==> src/rtl/instruction_encoder_pkg.sv <==
// rtl/instruction_encoder_pkg.sv - shared formats, field positions and FSM states for the instruction encoder
package instruction_encoder_pkg;

    localparam logic [1:0] FMT_R   = 2'd0;
    localparam logic [1:0] FMT_I   = 2'd1;
    localparam logic [1:0] FMT_J   = 2'd2;
    localparam logic [1:0] FMT_BAD = 2'd3;

    localparam int WORD_W    = 16;
    localparam int OPC_MSB   = 15;
    localparam int OPC_LSB   = 12;
    localparam int RS_MSB    = 11;
    localparam int RS_LSB    = 10;
    localparam int RT_MSB    = 9;
    localparam int RT_LSB    = 8;
    localparam int RD_MSB    = 7;
    localparam int RD_LSB    = 6;
    localparam int FUNCT_MSB = 5;
    localparam int FUNCT_LSB = 0;
    localparam int IMM_MSB   = 7;
    localparam int IMM_LSB   = 0;
    localparam int TGT_MSB   = 11;
    localparam int TGT_LSB   = 0;

    typedef enum logic {
        ST_IDLE  = 1'b0,
        ST_WRITE = 1'b1
    } wr_state_e;

    // Inverse of the decoder's field extraction; an illegal format yields zero.
    function automatic logic [WORD_W-1:0] encode_word(
        input logic [1:0]  fmt,
        input logic [3:0]  opcode,
        input logic [1:0]  rs,
        input logic [1:0]  rt,
        input logic [1:0]  rd,
        input logic [5:0]  funct,
        input logic [7:0]  imm,
        input logic [11:0] target
    );
        logic [WORD_W-1:0] w;
        w = '0;
        w[OPC_MSB:OPC_LSB] = opcode;
        case (fmt)
            FMT_R: begin
                w[RS_MSB:RS_LSB]       = rs;
                w[RT_MSB:RT_LSB]       = rt;
                w[RD_MSB:RD_LSB]       = rd;
                w[FUNCT_MSB:FUNCT_LSB] = funct;
            end
            FMT_I: begin
                w[RS_MSB:RS_LSB]   = rs;
                w[RT_MSB:RT_LSB]   = rt;
                w[IMM_MSB:IMM_LSB] = imm;
            end
            FMT_J: begin
                w[TGT_MSB:TGT_LSB] = target;
            end
            default: begin
                w = '0;
            end
        endcase
        return w;
    endfunction

endpackage

==> src/rtl/instruction_encoder_fifo.sv <==
// rtl/instruction_encoder_fifo.sv - DEPTH x WIDTH synchronous FIFO holding encoded words
module instr_fifo #(
    parameter int DEPTH = 4,
    parameter int WIDTH = 16
) (
    input  logic             clk,
    input  logic             reset_n,
    input  logic             i_push,
    input  logic [WIDTH-1:0] i_wdata,
    input  logic             i_pop,
    output logic [WIDTH-1:0] o_rdata,
    output logic             o_full,
    output logic             o_empty
);

    localparam int PTR_W = $clog2(DEPTH);

    logic [WIDTH-1:0] r_mem [DEPTH];
    logic [PTR_W:0]   r_wr_ptr;
    logic [PTR_W:0]   r_rd_ptr;
    logic             w_push_ok;
    logic             w_pop_ok;

    // Extra pointer MSB distinguishes full from empty when the index bits match.
    assign o_empty   = (r_wr_ptr == r_rd_ptr);
    assign o_full    = (r_wr_ptr[PTR_W] != r_rd_ptr[PTR_W]) &&
                       (r_wr_ptr[PTR_W-1:0] == r_rd_ptr[PTR_W-1:0]);
    assign w_push_ok = i_push & ~o_full;
    assign w_pop_ok  = i_pop & ~o_empty;
    assign o_rdata   = r_mem[r_rd_ptr[PTR_W-1:0]];

    always_ff @(posedge clk) begin
        if (w_push_ok) begin
            r_mem[r_wr_ptr[PTR_W-1:0]] <= i_wdata;
        end
    end

    always_ff @(posedge clk or negedge reset_n) begin
        if (!reset_n) begin
            r_wr_ptr <= '0;
            r_rd_ptr <= '0;
        end else begin
            if (w_push_ok) begin
                r_wr_ptr <= r_wr_ptr + (PTR_W+1)'(1);
            end
            if (w_pop_ok) begin
                r_rd_ptr <= r_rd_ptr + (PTR_W+1)'(1);
            end
        end
    end

endmodule

==> src/rtl/instruction_encoder.sv <==
// rtl/instruction_encoder.sv - packs instruction fields, queues them and writes them to instruction memory
module instruction_encoder
    import instruction_encoder_pkg::*;
#(
    parameter int DEPTH  = 4,
    parameter int ADDR_W = 8
) (
    input  logic              clk,
    input  logic              reset_n,
    input  logic              in_valid,
    output logic              in_ready,
    input  logic [1:0]        fmt,
    input  logic [3:0]        opcode,
    input  logic [1:0]        rs,
    input  logic [1:0]        rt,
    input  logic [1:0]        rd,
    input  logic [5:0]        funct,
    input  logic [7:0]        immediate,
    input  logic [11:0]       target,
    input  logic              base_load,
    input  logic [ADDR_W-1:0] base_addr,
    output logic              mem_we,
    output logic [ADDR_W-1:0] mem_addr,
    output logic [15:0]       mem_wdata,
    input  logic              mem_ack,
    output logic              busy,
    output logic [ADDR_W-1:0] wr_count,
    output logic              err,
    input  logic              err_clr
);

    wr_state_e         r_state;
    wr_state_e         w_state_nxt;
    logic              r_mem_we;
    logic [ADDR_W-1:0] r_mem_addr;
    logic [15:0]       r_mem_wdata;
    logic [ADDR_W-1:0] r_wptr;
    logic [ADDR_W-1:0] r_wr_count;
    logic              r_err;

    logic              w_accept;
    logic              w_push;
    logic              w_illegal;
    logic [15:0]       w_word;
    logic [15:0]       w_head;
    logic              w_full;
    logic              w_empty;
    logic              w_launch;
    logic              w_pop;
    logic              w_base_take;

    assign in_ready  = ~w_full;
    assign w_accept  = in_valid & in_ready;
    assign w_illegal = w_accept & (fmt == FMT_BAD);
    assign w_push    = w_accept & (fmt != FMT_BAD);
    assign w_word    = encode_word(fmt, opcode, rs, rt, rd, funct, immediate, target);

    instr_fifo #(
        .DEPTH (DEPTH),
        .WIDTH (16)
    ) u_fifo (
        .clk     (clk),
        .reset_n (reset_n),
        .i_push  (w_push),
        .i_wdata (w_word),
        .i_pop   (w_pop),
        .o_rdata (w_head),
        .o_full  (w_full),
        .o_empty (w_empty)
    );

    always_ff @(posedge clk or negedge reset_n) begin
        if (!reset_n) begin
            r_state <= ST_IDLE;
        end else begin
            r_state <= w_state_nxt;
        end
    end

    // mem_we is always low in IDLE, so a base load there never disturbs a write.
    always_comb begin
        w_state_nxt = r_state;
        w_launch    = 1'b0;
        w_pop       = 1'b0;
        w_base_take = 1'b0;
        case (r_state)
            ST_IDLE: begin
                if (base_load) begin
                    w_base_take = 1'b1;
                end else if (!w_empty) begin
                    w_launch    = 1'b1;
                    w_state_nxt = ST_WRITE;
                end
            end
            ST_WRITE: begin
                if (mem_ack) begin
                    w_pop       = 1'b1;
                    w_state_nxt = ST_IDLE;
                end
            end
            default: begin
                w_state_nxt = ST_IDLE;
            end
        endcase
    end

    always_ff @(posedge clk or negedge reset_n) begin
        if (!reset_n) begin
            r_mem_we    <= 1'b0;
            r_mem_addr  <= '0;
            r_mem_wdata <= '0;
            r_wptr      <= '0;
            r_wr_count  <= '0;
        end else begin
            if (w_launch) begin
                r_mem_we    <= 1'b1;
                r_mem_addr  <= r_wptr;
                r_mem_wdata <= w_head;
            end
            if (w_pop) begin
                r_mem_we   <= 1'b0;
                r_wptr     <= r_wptr + ADDR_W'(1);
                r_wr_count <= r_wr_count + ADDR_W'(1);
            end
            if (w_base_take) begin
                r_wptr     <= base_addr;
                r_wr_count <= '0;
            end
        end
    end

    always_ff @(posedge clk or negedge reset_n) begin
        if (!reset_n) begin
            r_err <= 1'b0;
        end else if (err_clr) begin
            r_err <= 1'b0;
        end else if (w_illegal) begin
            r_err <= 1'b1;
        end
    end

    assign mem_we    = r_mem_we;
    assign mem_addr  = r_mem_addr;
    assign mem_wdata = r_mem_wdata;
    assign wr_count  = r_wr_count;
    assign err       = r_err;
    assign busy      = (r_state != ST_IDLE) | ~w_empty;

endmodule

==> config.mk <==
export PLATFORM = asap7
export DESIGN_NAME = instruction_encoder
export DESIGN_NICKNAME = d
export VERILOG_FILES = /design/src/rtl/instruction_encoder_pkg.sv /design/src/rtl/instruction_encoder_fifo.sv /design/src/rtl/instruction_encoder.sv
export SDC_FILE = /design/constraint.sdc
export NUM_CORES = 1
export LEC_CHECK = 0
export ABC_AREA = 1
export BUFFER_PORTS_ARGS = -buffer_cell BUFx2_ASAP7_75t_R
export CAP_MARGIN = 5
export CORE_UTILIZATION = 55
export CORNER = BC
export CTS_BUF_LIST = BUFx2_ASAP7_75t_R
export DETAILED_ROUTE_END_ITERATION = 8
export MAX_ROUTING_LAYER = M5
export PLACE_DENSITY = 0.77
export SLEW_MARGIN = 20
export SYNTH_ARGS = -nofsm -noshare
export SYNTH_HDL_FRONTEND = slang
export SYNTH_SLANG_ARGS = --single-unit
export TNS_END_PERCENT = 5
==> constraint.sdc <==
# times in ps, capacitances in fF
create_clock -name clk -period 300 [get_ports clk]
set_input_delay 45 -clock clk [delete_from_list [all_inputs] [get_ports clk]]
set_output_delay 45 -clock clk [all_outputs]
set_load 1 [all_outputs]
### Yosys cells after proc, flatten, opt, wreduce, memory -nomap -nowiden

Memory sizes are Yosys's and may differ from the RTL's. A register that Yosys moved wholly into a read port is not among the register bits.
Index checks and enable logic that the tools add are counted.

| storage, ports and cells | value |
|---|---|
| flip-flop bits (word level) | 33 |
| bits in latches | 0 |
| logic and storage cells | 57 |
| memory bits (read-only) | 0 |
| RAM bits | 64 |
| output and inout port bits | 36 |
| memories | 1 |
| input port bits | 52 |

Memory list:

| memory | depth | bits a word | read ports | clocked after Yosys merged registers in | write ports | RTL line | source |
|---|---|---|---|---|---|---|---|
| u_fifo.r_mem | 4 | 16 | 1 | 1 | 1 | instruction_encoder_fifo.sv:18 | `logic [WIDTH-1:0] r_mem [DEPTH];` |

| cells by class | value |
|---|---|
| multiply operators | 0 |
| shifts and indexed selects | 0 |
| muxes and demuxes | 21 |
| order comparisons | 0 |
| equal/unequal tests | 7 |
| div/mod/pow operators | 0 |
| reductions and logical operators | 7 |
| add/sub/neg operators | 4 |
| bitwise gates (word level) | 9 |

Operators by type and width:

| operator | count |
|---|---|
| case mux 12 bit (3 select lines) | 1 |
| 2-to-1 mux 8 bit | 4 |
| adder 8 x 1 -> 8 bit, second input constant | 2 |
| 2-to-1 mux 1 bit | 14 |
| adder 3 x 1 -> 3 bit, second input constant | 2 |
| nonzero test 2 bit | 3 |
| AND 1 bit | 5 |
| equality test 2 bit, second input constant | 2 |
| 2-to-1 mux 4 bit | 1 |
| equality test 3 bit | 1 |
| inverter 1 bit | 3 |
| OR reduction 3 bit | 1 |
| equality test 2 x 1 -> 1 bit, second input constant | 1 |
| equality test 2 bit | 1 |
| logical NOT 2 bit | 1 |
| != test 2 bit, second input constant | 1 |
| case mux 1 bit (2 select lines) | 1 |
| logical AND 1 bit | 1 |
| logical NOT 1 bit | 1 |
| != test 1 bit | 1 |
| OR 1 bit | 1 |

### Longest topological paths before layout

Gate-level depths: netlist of the first run.

| depth | value |
|---|---|
| depth after elaboration | 8 |
| mapped depth | 9 |
| depth with buffers taken out | 6 |

### By module

A second synthesis of the first run with hierarchy kept.

| second synthesis, totals | value |
|---|---|
| cell total of the unflattened synthesis | 756 |
| area total of the unflattened synthesis | 98.634 um2 |

Modules (own cells, without submodules):

| module | seq. area each (um2) | cells an instance | times used | area each (um2) |
|---|---|---|---|---|
| instr_fifo | 20.937 | 483 | 1 | 62.344 |
| instruction_encoder | 16.300 | 273 | 1 | 36.290 |

### Least setup slack after synthesis of the first run

OpenSTA, ideal clock, no wires.

| timing | value |
|---|---|
| kind | register to register |
| start point | reg u_fifo.r_rd_ptr[0] |
| end point | reg r_mem_wdata[10] (netlist: mem_wdata[10]) (read register of u_fifo.r_mem) |
| data arrival time | 180.9 ps |
| clock period less this slack | 195.5 ps |
| cell stages (with the launch flop) | 7 |
| path buffers | 2 |
| library setup time | 14.6 ps |
| required time | 285.4 ps |
| slack | 104.5 ps |
| cell sequence | DFFASRHQNx1 > BUFx2 > NOR2x1 > BUFx3 > AOI22x1 > NAND2x1 > OA21x2 |

| between the ends | value |
|---|---|
| word-level cells in the longest chain between the ends | 4 |

Ends and longest elaborated chain:

| element | RTL line | source |
|---|---|---|
| start, declared | instruction_encoder_fifo.sv:20 | `logic [PTR_W:0] r_rd_ptr;` |
| start signal, assigned | instruction_encoder_fifo.sv:47 | `r_rd_ptr <= r_rd_ptr + (PTR_W+1)'(1);` |
| equality test 3 bit | instruction_encoder_fifo.sv:25 | `assign o_empty = (r_wr_ptr == r_rd_ptr);` |
| 2-to-1 mux 1 bit | instruction_encoder.sv:90 | `end else if (!w_empty) begin` |
| 2-to-1 mux 1 bit | instruction_encoder.sv:88 | `if (base_load) begin` |
| 2-to-1 mux 1 bit | instruction_encoder.sv:86 | `case (r_state)` |
| end, declared | instruction_encoder.sv:36 | `logic [15:0] r_mem_wdata;` |

Several ways; a longest one is shown, not always the timed one.
A chain may end at the register's enable or synchronous reset.

### Worst setup path after layout of the first run

| timing | value |
|---|---|
| start point | reg u_fifo.r_wr_ptr[1] |
| end point | out busy |

| between the ends | value |
|---|---|
| word-level cells in the longest chain between the ends | 3 |

Ends and longest elaborated chain:

| element | RTL line | source |
|---|---|---|
| start, declared | instruction_encoder_fifo.sv:19 | `logic [PTR_W:0] r_wr_ptr;` |
| start signal, assigned | instruction_encoder_fifo.sv:44 | `r_wr_ptr <= r_wr_ptr + (PTR_W+1)'(1);` |
| equality test 3 bit | instruction_encoder_fifo.sv:25 |  |
| inverter 1 bit | instruction_encoder.sv:147 | `assign busy = (r_state != ST_IDLE) \| ~w_empty;` |
| OR 1 bit | instruction_encoder.sv:147 |  |
| end, declared | instruction_encoder.sv:26 | `output logic busy,` |

No other way between the ends.

==> flow_summary_export.csv, run 1 <==
group,metric,value,unit
clocking,cts_max_level,4,
clocking,cts_tree,"built",
floorplan,die-area,238,µm²
final_layout,final_nets,923,
final_layout,fill_cells,939,
floorplan,coreArea,177,µm²
synthesis,yosysSeqAreaShare,0.376,
clocking,clock_latency,58,ps
clocking,path_clk_slew,24,ps
routing,detail-route-antenna-nets,0,
critical_path,critical_path_class,"flop to output pin",
timing,post-route-min-period,247,ps
clocking,cts.sinks,113,
critical_path,critPathSlowestCell,"DFFASRHQNx1",
floorplan,ios,88,
synthesis,synth_cells,731,
status,status,"complete, no violations",
routing,routed_wirelength,1830,µm
timing,worst_slew_pin_slew,176,ps
critical_path,cp.required,255,ps
timing,rsz0062_at_grt,"no",
timing,drv_slew,0,
timing,clock_skew,4.67,ps
synthesis,ys_seq_elements,113,
routing,dr.pass1.iters,3,
synthesis,synth_warnings,1,
routing,drcViolationCount,0,
final_layout,regArea,37.2,µm²
final_layout,antennaDiodeCount,0,
power_and_ir_drop,ir_drop,10.4,mV
power_and_ir_drop,power.leakage,0.0589,µW
clocking,cts_inserted_buffers,17,
synthesis,yosys.area.top_type,"DFFHQNx1",
place,port-buffer-count,87,
power_and_ir_drop,powerDensity,30500,nW/µm²
timing,hold_viol_final,0,
global_route,grt_max_degree,50,
min_path,hold_path.class,"input pin to asynchronous set/reset pin",
final_layout,drive_gt1_frac,0.247,
final_layout,final_common_cell,"INVx1",
synthesis,avgSynthCellArea,0.136,µm²
timing,slew_headroom,0.449,
global_route,grt_pass1_vias,6266,
routing,viasPerCell,6.73,
final_layout,multiInputGateArea,51.1,µm²
floorplan,fp.dieW,15.4,µm
floorplan,die_h,15.4,µm
timing,final-setup-viol-count,0,
global_route,grt_pass1_wl,3000,µm
final_layout,final_core_util,0.622,
power_and_ir_drop,power,3370,µW
routing,wl_m2,732,µm
floorplan,rows,49,
critical_path,cp-start-kind,"flop",
clocking,clockBufferDepth,2,
synthesis,synth_cell_type_count,34,
floorplan,start_util,0.559,
synthesis,synthFlopType,"DFFHQNx1",
critical_path,worstPathMaxFanout,6,
critical_path,crit_chain,"XOR2x1, OR4x1, BUFx2",
critical_path,critical_path.endpoint_type,"output pin",
routing,wl_m4,157,µm
synthesis,yosysTopAreaCellShare,0.188,
timing,finalSetupTns,0,ps
critical_path,max_stage_delay,70,ps
global_route,grt_overflow,0,
synthesis,synth-async-reset-ratio,0.434,
routing,via_count,6610,
critical_path,cp_data_arrival_time,202,ps
job,max_cap_viol_count,0,
routing,wl_per_cell,1.86,µm
synthesis,syn_area,99.1,µm²
place,hpwl,1340,µm
global_route,grt_usage,0.125,
routing,dr_wl_m3,889,µm
timing,fmax,4.05,GHz
timing,finalCritPeriodShare,0.823,
final_layout,final_cell_mix,"INVx1 (126), BUFx2 (112), NAND2x1 (85)",
place,routabilityCongestion,0.590,
final_layout,syn_to_final_growth,11.3,%
clocking,root_buffer,"BUFx2",
clocking,post-cts-setup-buffer-count,0,
routing,drt-initial-drc-count,189,
synthesis,netlist_top_cells_area,"DFFHQNx1 (19%), DFFASRHQNx1 (19%), NAND3x1 (11%), OAI21x1 (8.1%), NAND2x1 (7.5%)",
[power by group]
group / switching (µW) / total (µW) / leakage (µW) / internal [µW]
Combinational: 1150 / 1880 / 0.0417 / 728
Clock: 219 / 317 / 0.00132 / 98.0
Sequential: 163 / 1170 / 0.0158 / 1010
Total: 1540 / 3370 / 0.0589 / 1830
[Yosys cell counts (all sizes together), types with 16 or more instances]
| cell | number |
|---|---|
| AOI22 | 16 |
| OA21 | 18 |
| AO21 | 52 |
| BUF | 44 |
| NAND3 | 66 |
| NOR2 | 29 |
| NAND2 | 110 |
| AND3 | 27 |
| INV | 125 |
| DFFASRHQN | 49 |
| DFFHQN | 64 |
| OAI21 | 69 |
[worst paths after layout]
kind | startpoint | cells past startpoint | slack [ps] | end
max | u_fifo.r_wr_ptr[1] | 3 | 53 | busy
min | reset_n | 1 | 6 | wr_count[1]
max reg2reg | u_fifo.r_wr_ptr[1] | 7 | 57 | u_fifo.r_mem[1][11]
min reg2reg | err | 1 | 40 | err
max in group asynchronous | reset_n | 1 | 243 | mem_wdata[9]
min in group clk | base_addr[7] | 4 | 9 | r_wptr[7]
[timing repair]
item	4_1_cts	5_1_grt
gates resized for setup	0	0
hold buffers	5	2
hold endpoints to repair	4	2
[kinds of logic after synthesis]
group / count (synthesis) / synth area share
compound gates: 184 / 0.206
flops: 113 / 0.376
other cells: 1 / 0.000441
buf+inv: 169 / 0.109
xor+xnor: 13 / 0.0213
simple gates: 251 / 0.288
[critical path: cells and delay by family (launching register included)]
| family | cells | cell delay, ps |
|---|---|---|
| XOR/XNOR | 1 | 29 |
| buffers and inverters | 1 | 15 |
| flip-flops | 1 | 70 |
| AND/OR/NAND/NOR | 1 | 30 |
[sequential cells by signal, summed over array words and instances (netlist names)]
register,cells
err,1
mem_addr,8
mem_wdata,16
mem_we,1
r_state,1
r_wptr,8
u_fifo.r_mem,64
u_fifo.r_rd_ptr,3
u_fifo.r_wr_ptr,3
wr_count,8
[stage by stage]
| step | setup slack (ps) | area [µm²] | std cells | hold WS [ps] |
|---|---|---|---|---|
| 6_report | 53.1 | 110 | 982 | 6.12 |
| 5_1_grt | 44.6 | 110 | 982 | 3.70 |
| 4_1_cts | 50.5 | 110 | 980 | 0.268 |
| 3_5_place_dp | 65.0 | 108 | 943 | 39.9 |
| 3_3_place_gp | 69.7 | 108 | 943 | 39.8 |
| 2_1_floorplan | 104 | 101 | 779 | 28.1 |
[layout make-up]
| class | instances | area share |
|---|---|---|
| timing repair buffer | 117 | 0.0841 |
| clock inverter | 14 | 0.00806 |
| multi-input combinational | 448 | 0.463 |
| tap | 98 | 0.0259 |
| sequential | 113 | 0.338 |
| clock buffer | 18 | 0.0119 |
| inverter | 125 | 0.0498 |
| tie | 49 | 0.0194 |
[routing by layer]
layer | track usage | vias to the layer above | share of wire
M7 | - | - | 0
M6 | - | 0 | 0
M5 | 0.0278 | 0 | 0.026
M4 | 0.0266 | 54 | 0.086
M3 | 0.188 | 351 | 0.49
M2 | 0.228 | 3614 | 0.40
M1 | - | 2591 | -
No activity file was read; power rests on OpenSTA's default activity.
==> run 2, diff against run 1 <==
ABC_AREA = 0   (was 1)
CORE_UTILIZATION = 54   (was 55)
PLACE_DENSITY = 0.8   (was 0.77)
clock period = 210 ps   (was 300 ps; I/O delays follow)
==> flow_summary_export.csv, run 2 <==
group,metric,value,unit
status,status,"complete, but fails checks",
status,violations,"negative setup slack",
final_layout,final_core_util,0.655,
global_route,grt_pass1_vias,5757,
routing,dr_wl_m3,792,µm
power_and_ir_drop,powerDensity,48300,nW/µm²
floorplan,die-area,209,µm²
routing,wl_m4,194,µm
clocking,cts_tree,"built",
global_route,grt_pass1_wl,2760,µm
place,dpl.cell_count,835,
synthesis,synth-async-reset-ratio,0.434,
power_and_ir_drop,seqPwrFrac,0.364,
synthesis,ys_top_cells_by_count,"INVx1 (106), AO21x1 (82), OA21x2 (73)",
power_and_ir_drop,p_clk_frac,0.095,
critical_path,crit_family,"flip-flops",
global_route,busiest_layer,"M2",
final_layout,drive_gt1_frac,0.404,
critical_path,critical_path_buf_inv_count,2,
routing,wl_m2,676,µm
routing,drt-initial-drc-count,133,
final_layout,antennaDiodeCount,0,
timing,finalCritPeriodShare,1.05,
critical_path,cp.required,179,ps
synthesis,yosys.area.top_type,"DFFHQNx1",
job,max_cap_viol_count,0,
clocking,cts_inserted_buffers,17,
timing,hold_viol_final,0,
place,routabilityCongestion,0.593,
routing,drcViolationCount,0,
critical_path,cp-start-kind,"flop",
clocking,clockBufferDepth,2,
critical_path,critical_path_class,"flop to output pin",
power_and_ir_drop,power.leakage,0.0534,µW
floorplan,rows,45,
power_and_ir_drop,power_switching,1730,µW
place,hpwl,1200,µm
final_layout,final_cell_count_no_fill,907,
global_route,grt_overflow,0,
synthesis,synth_cells,633,
synthesis,yosys.area_share.simple,0.146,
final_layout,syn_to_final_growth,18.0,%
clocking,cts.sinks,113,
place,placed_area,93.0,µm²
synthesis,synth_warnings,1,
power_and_ir_drop,swShare,0.361,
routing,wl_per_cell,1.89,µm
final_layout,final_cell_area,98.9,µm²
synthesis,ys_seq_elements,113,
global_route,m3_usage,0.190,
timing,drv_slew,0,
floorplan,ios,88,
timing,worst_slew_pin_slew,127,ps
synthesis,synth_cell_type_count,35,
synthesis,synth_fa_ha_area_frac,0,
timing,post-route-min-period,221,ps
global_route,grt_usage,0.132,
critical_path,worstPathMaxFanout,3,
timing,rsz0062_at_grt,"yes",
min_path,hold_path.class,"input pin to flop",
critical_path,critPathMostFrequentCell,"BUFx6f",
synthesis,yosysSeqAreaShare,0.444,
routing,detail-route-antenna-nets,0,
routing,routed_wirelength,1720,µm
final_layout,final_cell_mix,"BUFx2 (135), INVx1 (105), AO21x1 (82)",
final_layout,largest_reg_flops,64,
timing,whs,4.36,ps
synthesis,yosysTopAreaCellShare,0.223,
floorplan,coreArea,151,µm²
power_and_ir_drop,comb_power_share,0.541,
critical_path,crit_chain,"XNOR2x2, OR3x1, BUFx6f, BUFx6f",
routing,dr.pass1.iters,4,
synthesis,synth_comb_area_leader,"compound AO/OA/AOI/OAI gates",
critical_path,critical_path.endpoint_type,"output pin",
clocking,clock_latency,57,ps
clocking,cts_max_level,4,
critical_path,max_stage_delay,51,ps
timing,slew_headroom,0.602,
timing,clock_skew,4.71,ps
global_route,grt_max_degree,67,
synthesis,avgSynthCellArea,0.132,µm²
routing,viasPerCell,6.88,
floorplan,fp.dieW,14.5,µm
power_and_ir_drop,ir_drop,13.9,mV
global_route,grtUsagem2,0.252,
timing,final-setup-viol-count,8,
synthesis,syn_area,83.8,µm²
synthesis,synth_compound_area_frac,0.280,
critical_path,cp_data_arrival_time,189,ps
synthesis,synthXorXnorAreaFrac,0.0235,
floorplan,die_h,14.5,µm
floorplan,start_util,0.555,
place,port-buffer-count,87,
final_layout,final_common_cell,"BUFx2",
synthesis,netlist_top_cells_area,"DFFHQNx1 (22%), DFFASRHQNx1 (22%), OA21x2 (8.9%), AO21x1 (8.6%), INVx1 (5.5%)",
routing,via_count,6243,
global_route,m4_usage,0.0258,
power_and_ir_drop,internal_power,3050,µW
critical_path,critPathSlowestCell,"DFFASRHQNx1",
final_layout,final_nets,856,
clocking,path_clk_slew,21,ps
synthesis,yosysMostFrequentCell,"INVx1",
synthesis,synthFlopType,"DFFHQNx1",
timing,fmax,4.53,GHz
clocking,root_buffer,"BUFx2",
timing,setup_ws,-10.8,ps
==> run 2: worst paths after layout <==
| check | end | slack (ps) | cells after the start | from |
|---|---|---|---|---|
| max | in_ready | -11 | 4 | u_fifo.r_wr_ptr[2] |
| min | r_wptr[0] | 4 | 3 | base_load |
| max in group asynchronous | mem_addr[6] | 164 | 4 | reset_n |
| max reg2reg | mem_wdata[3] | -7 | 6 | u_fifo.r_rd_ptr[1] |
| min in group asynchronous | mem_addr[1] | 7 | 4 | reset_n |
| min reg2reg | u_fifo.r_mem[1][14] | 38 | 1 | u_fifo.r_mem[1][14] |
==> run 2: metal layers <==
metal / vias to the layer above / share of wire
M1: 2428 / -
M2: 3317 / 0.39
M3: 450 / 0.46
M4: 48 / 0.11
M5: 0 / 0.030
M6: 0 / 0
M7: - / 0
==> run 2: power groups by stage <==
stage | Clock [µW] | Combinational, µW | Sequential (µW)
2_1_floorplan | 0 | 2140 | 1740
3_3_place_gp | 0 | 2330 | 1760
3_5_place_dp | 0 | 2360 | 1770
4_1_cts | 455 | 2490 | 1740
5_1_grt | 479 | 2690 | 1760
6_report | 452 | 2580 | 1740
==> run 2: timing repair <==
| action | in CTS | in global routing |
|---|---|---|
| endpoints found under the setup margin | 2 | 61 |
| hold buffers | 21 | 4 |
| setup buffers | 7 | 7 |
| pin swaps | 3 | 8 |
| gates cloned | 2 | 0 |
| hold endpoints to repair | 45 | 4 |
| resized for setup | 8 | 4 |
==> run 2: per-stage QoR <==
| stage | total power [µW] | setup TNS, ps | setup WS, ps |
|---|---|---|---|
| after floorplan | 3880 | 0 | 18.5 |
| after global placement | 4100 | 0 | 11.3 |
| after detailed placement | 4130 | 0 | 9.20 |
| after CTS | 4690 | -25.3 | -13.1 |
| after global routing | 4930 | -66.9 | -19.6 |
| final | 4770 | -41.4 | -10.8 |
==> run 2: worst min-delay path, stage by stage <==
cell and delay [ps]:
BUFx2 16, AND3x1 14, AO21x1 12
==> run 2: cell families after synthesis <==
logic type,after synthesis
compound gates,227
buf+inv,152
xor+xnor,12
other cells,1
simple gates,128
flops,113
==> run 2: layout make-up <==
type / instances / area, µm²
repair buffers: 149 / 12.1
inverters: 107 / 4.71
multi-input cells: 367 / 37.8
flip-flops and latches: 113 / 37.2
fillers: 749 / 52.0
well taps: 90 / 2.62
clock buffers: 23 / 1.68
tie cells: 49 / 2.14
clock inverters: 9 / 0.554
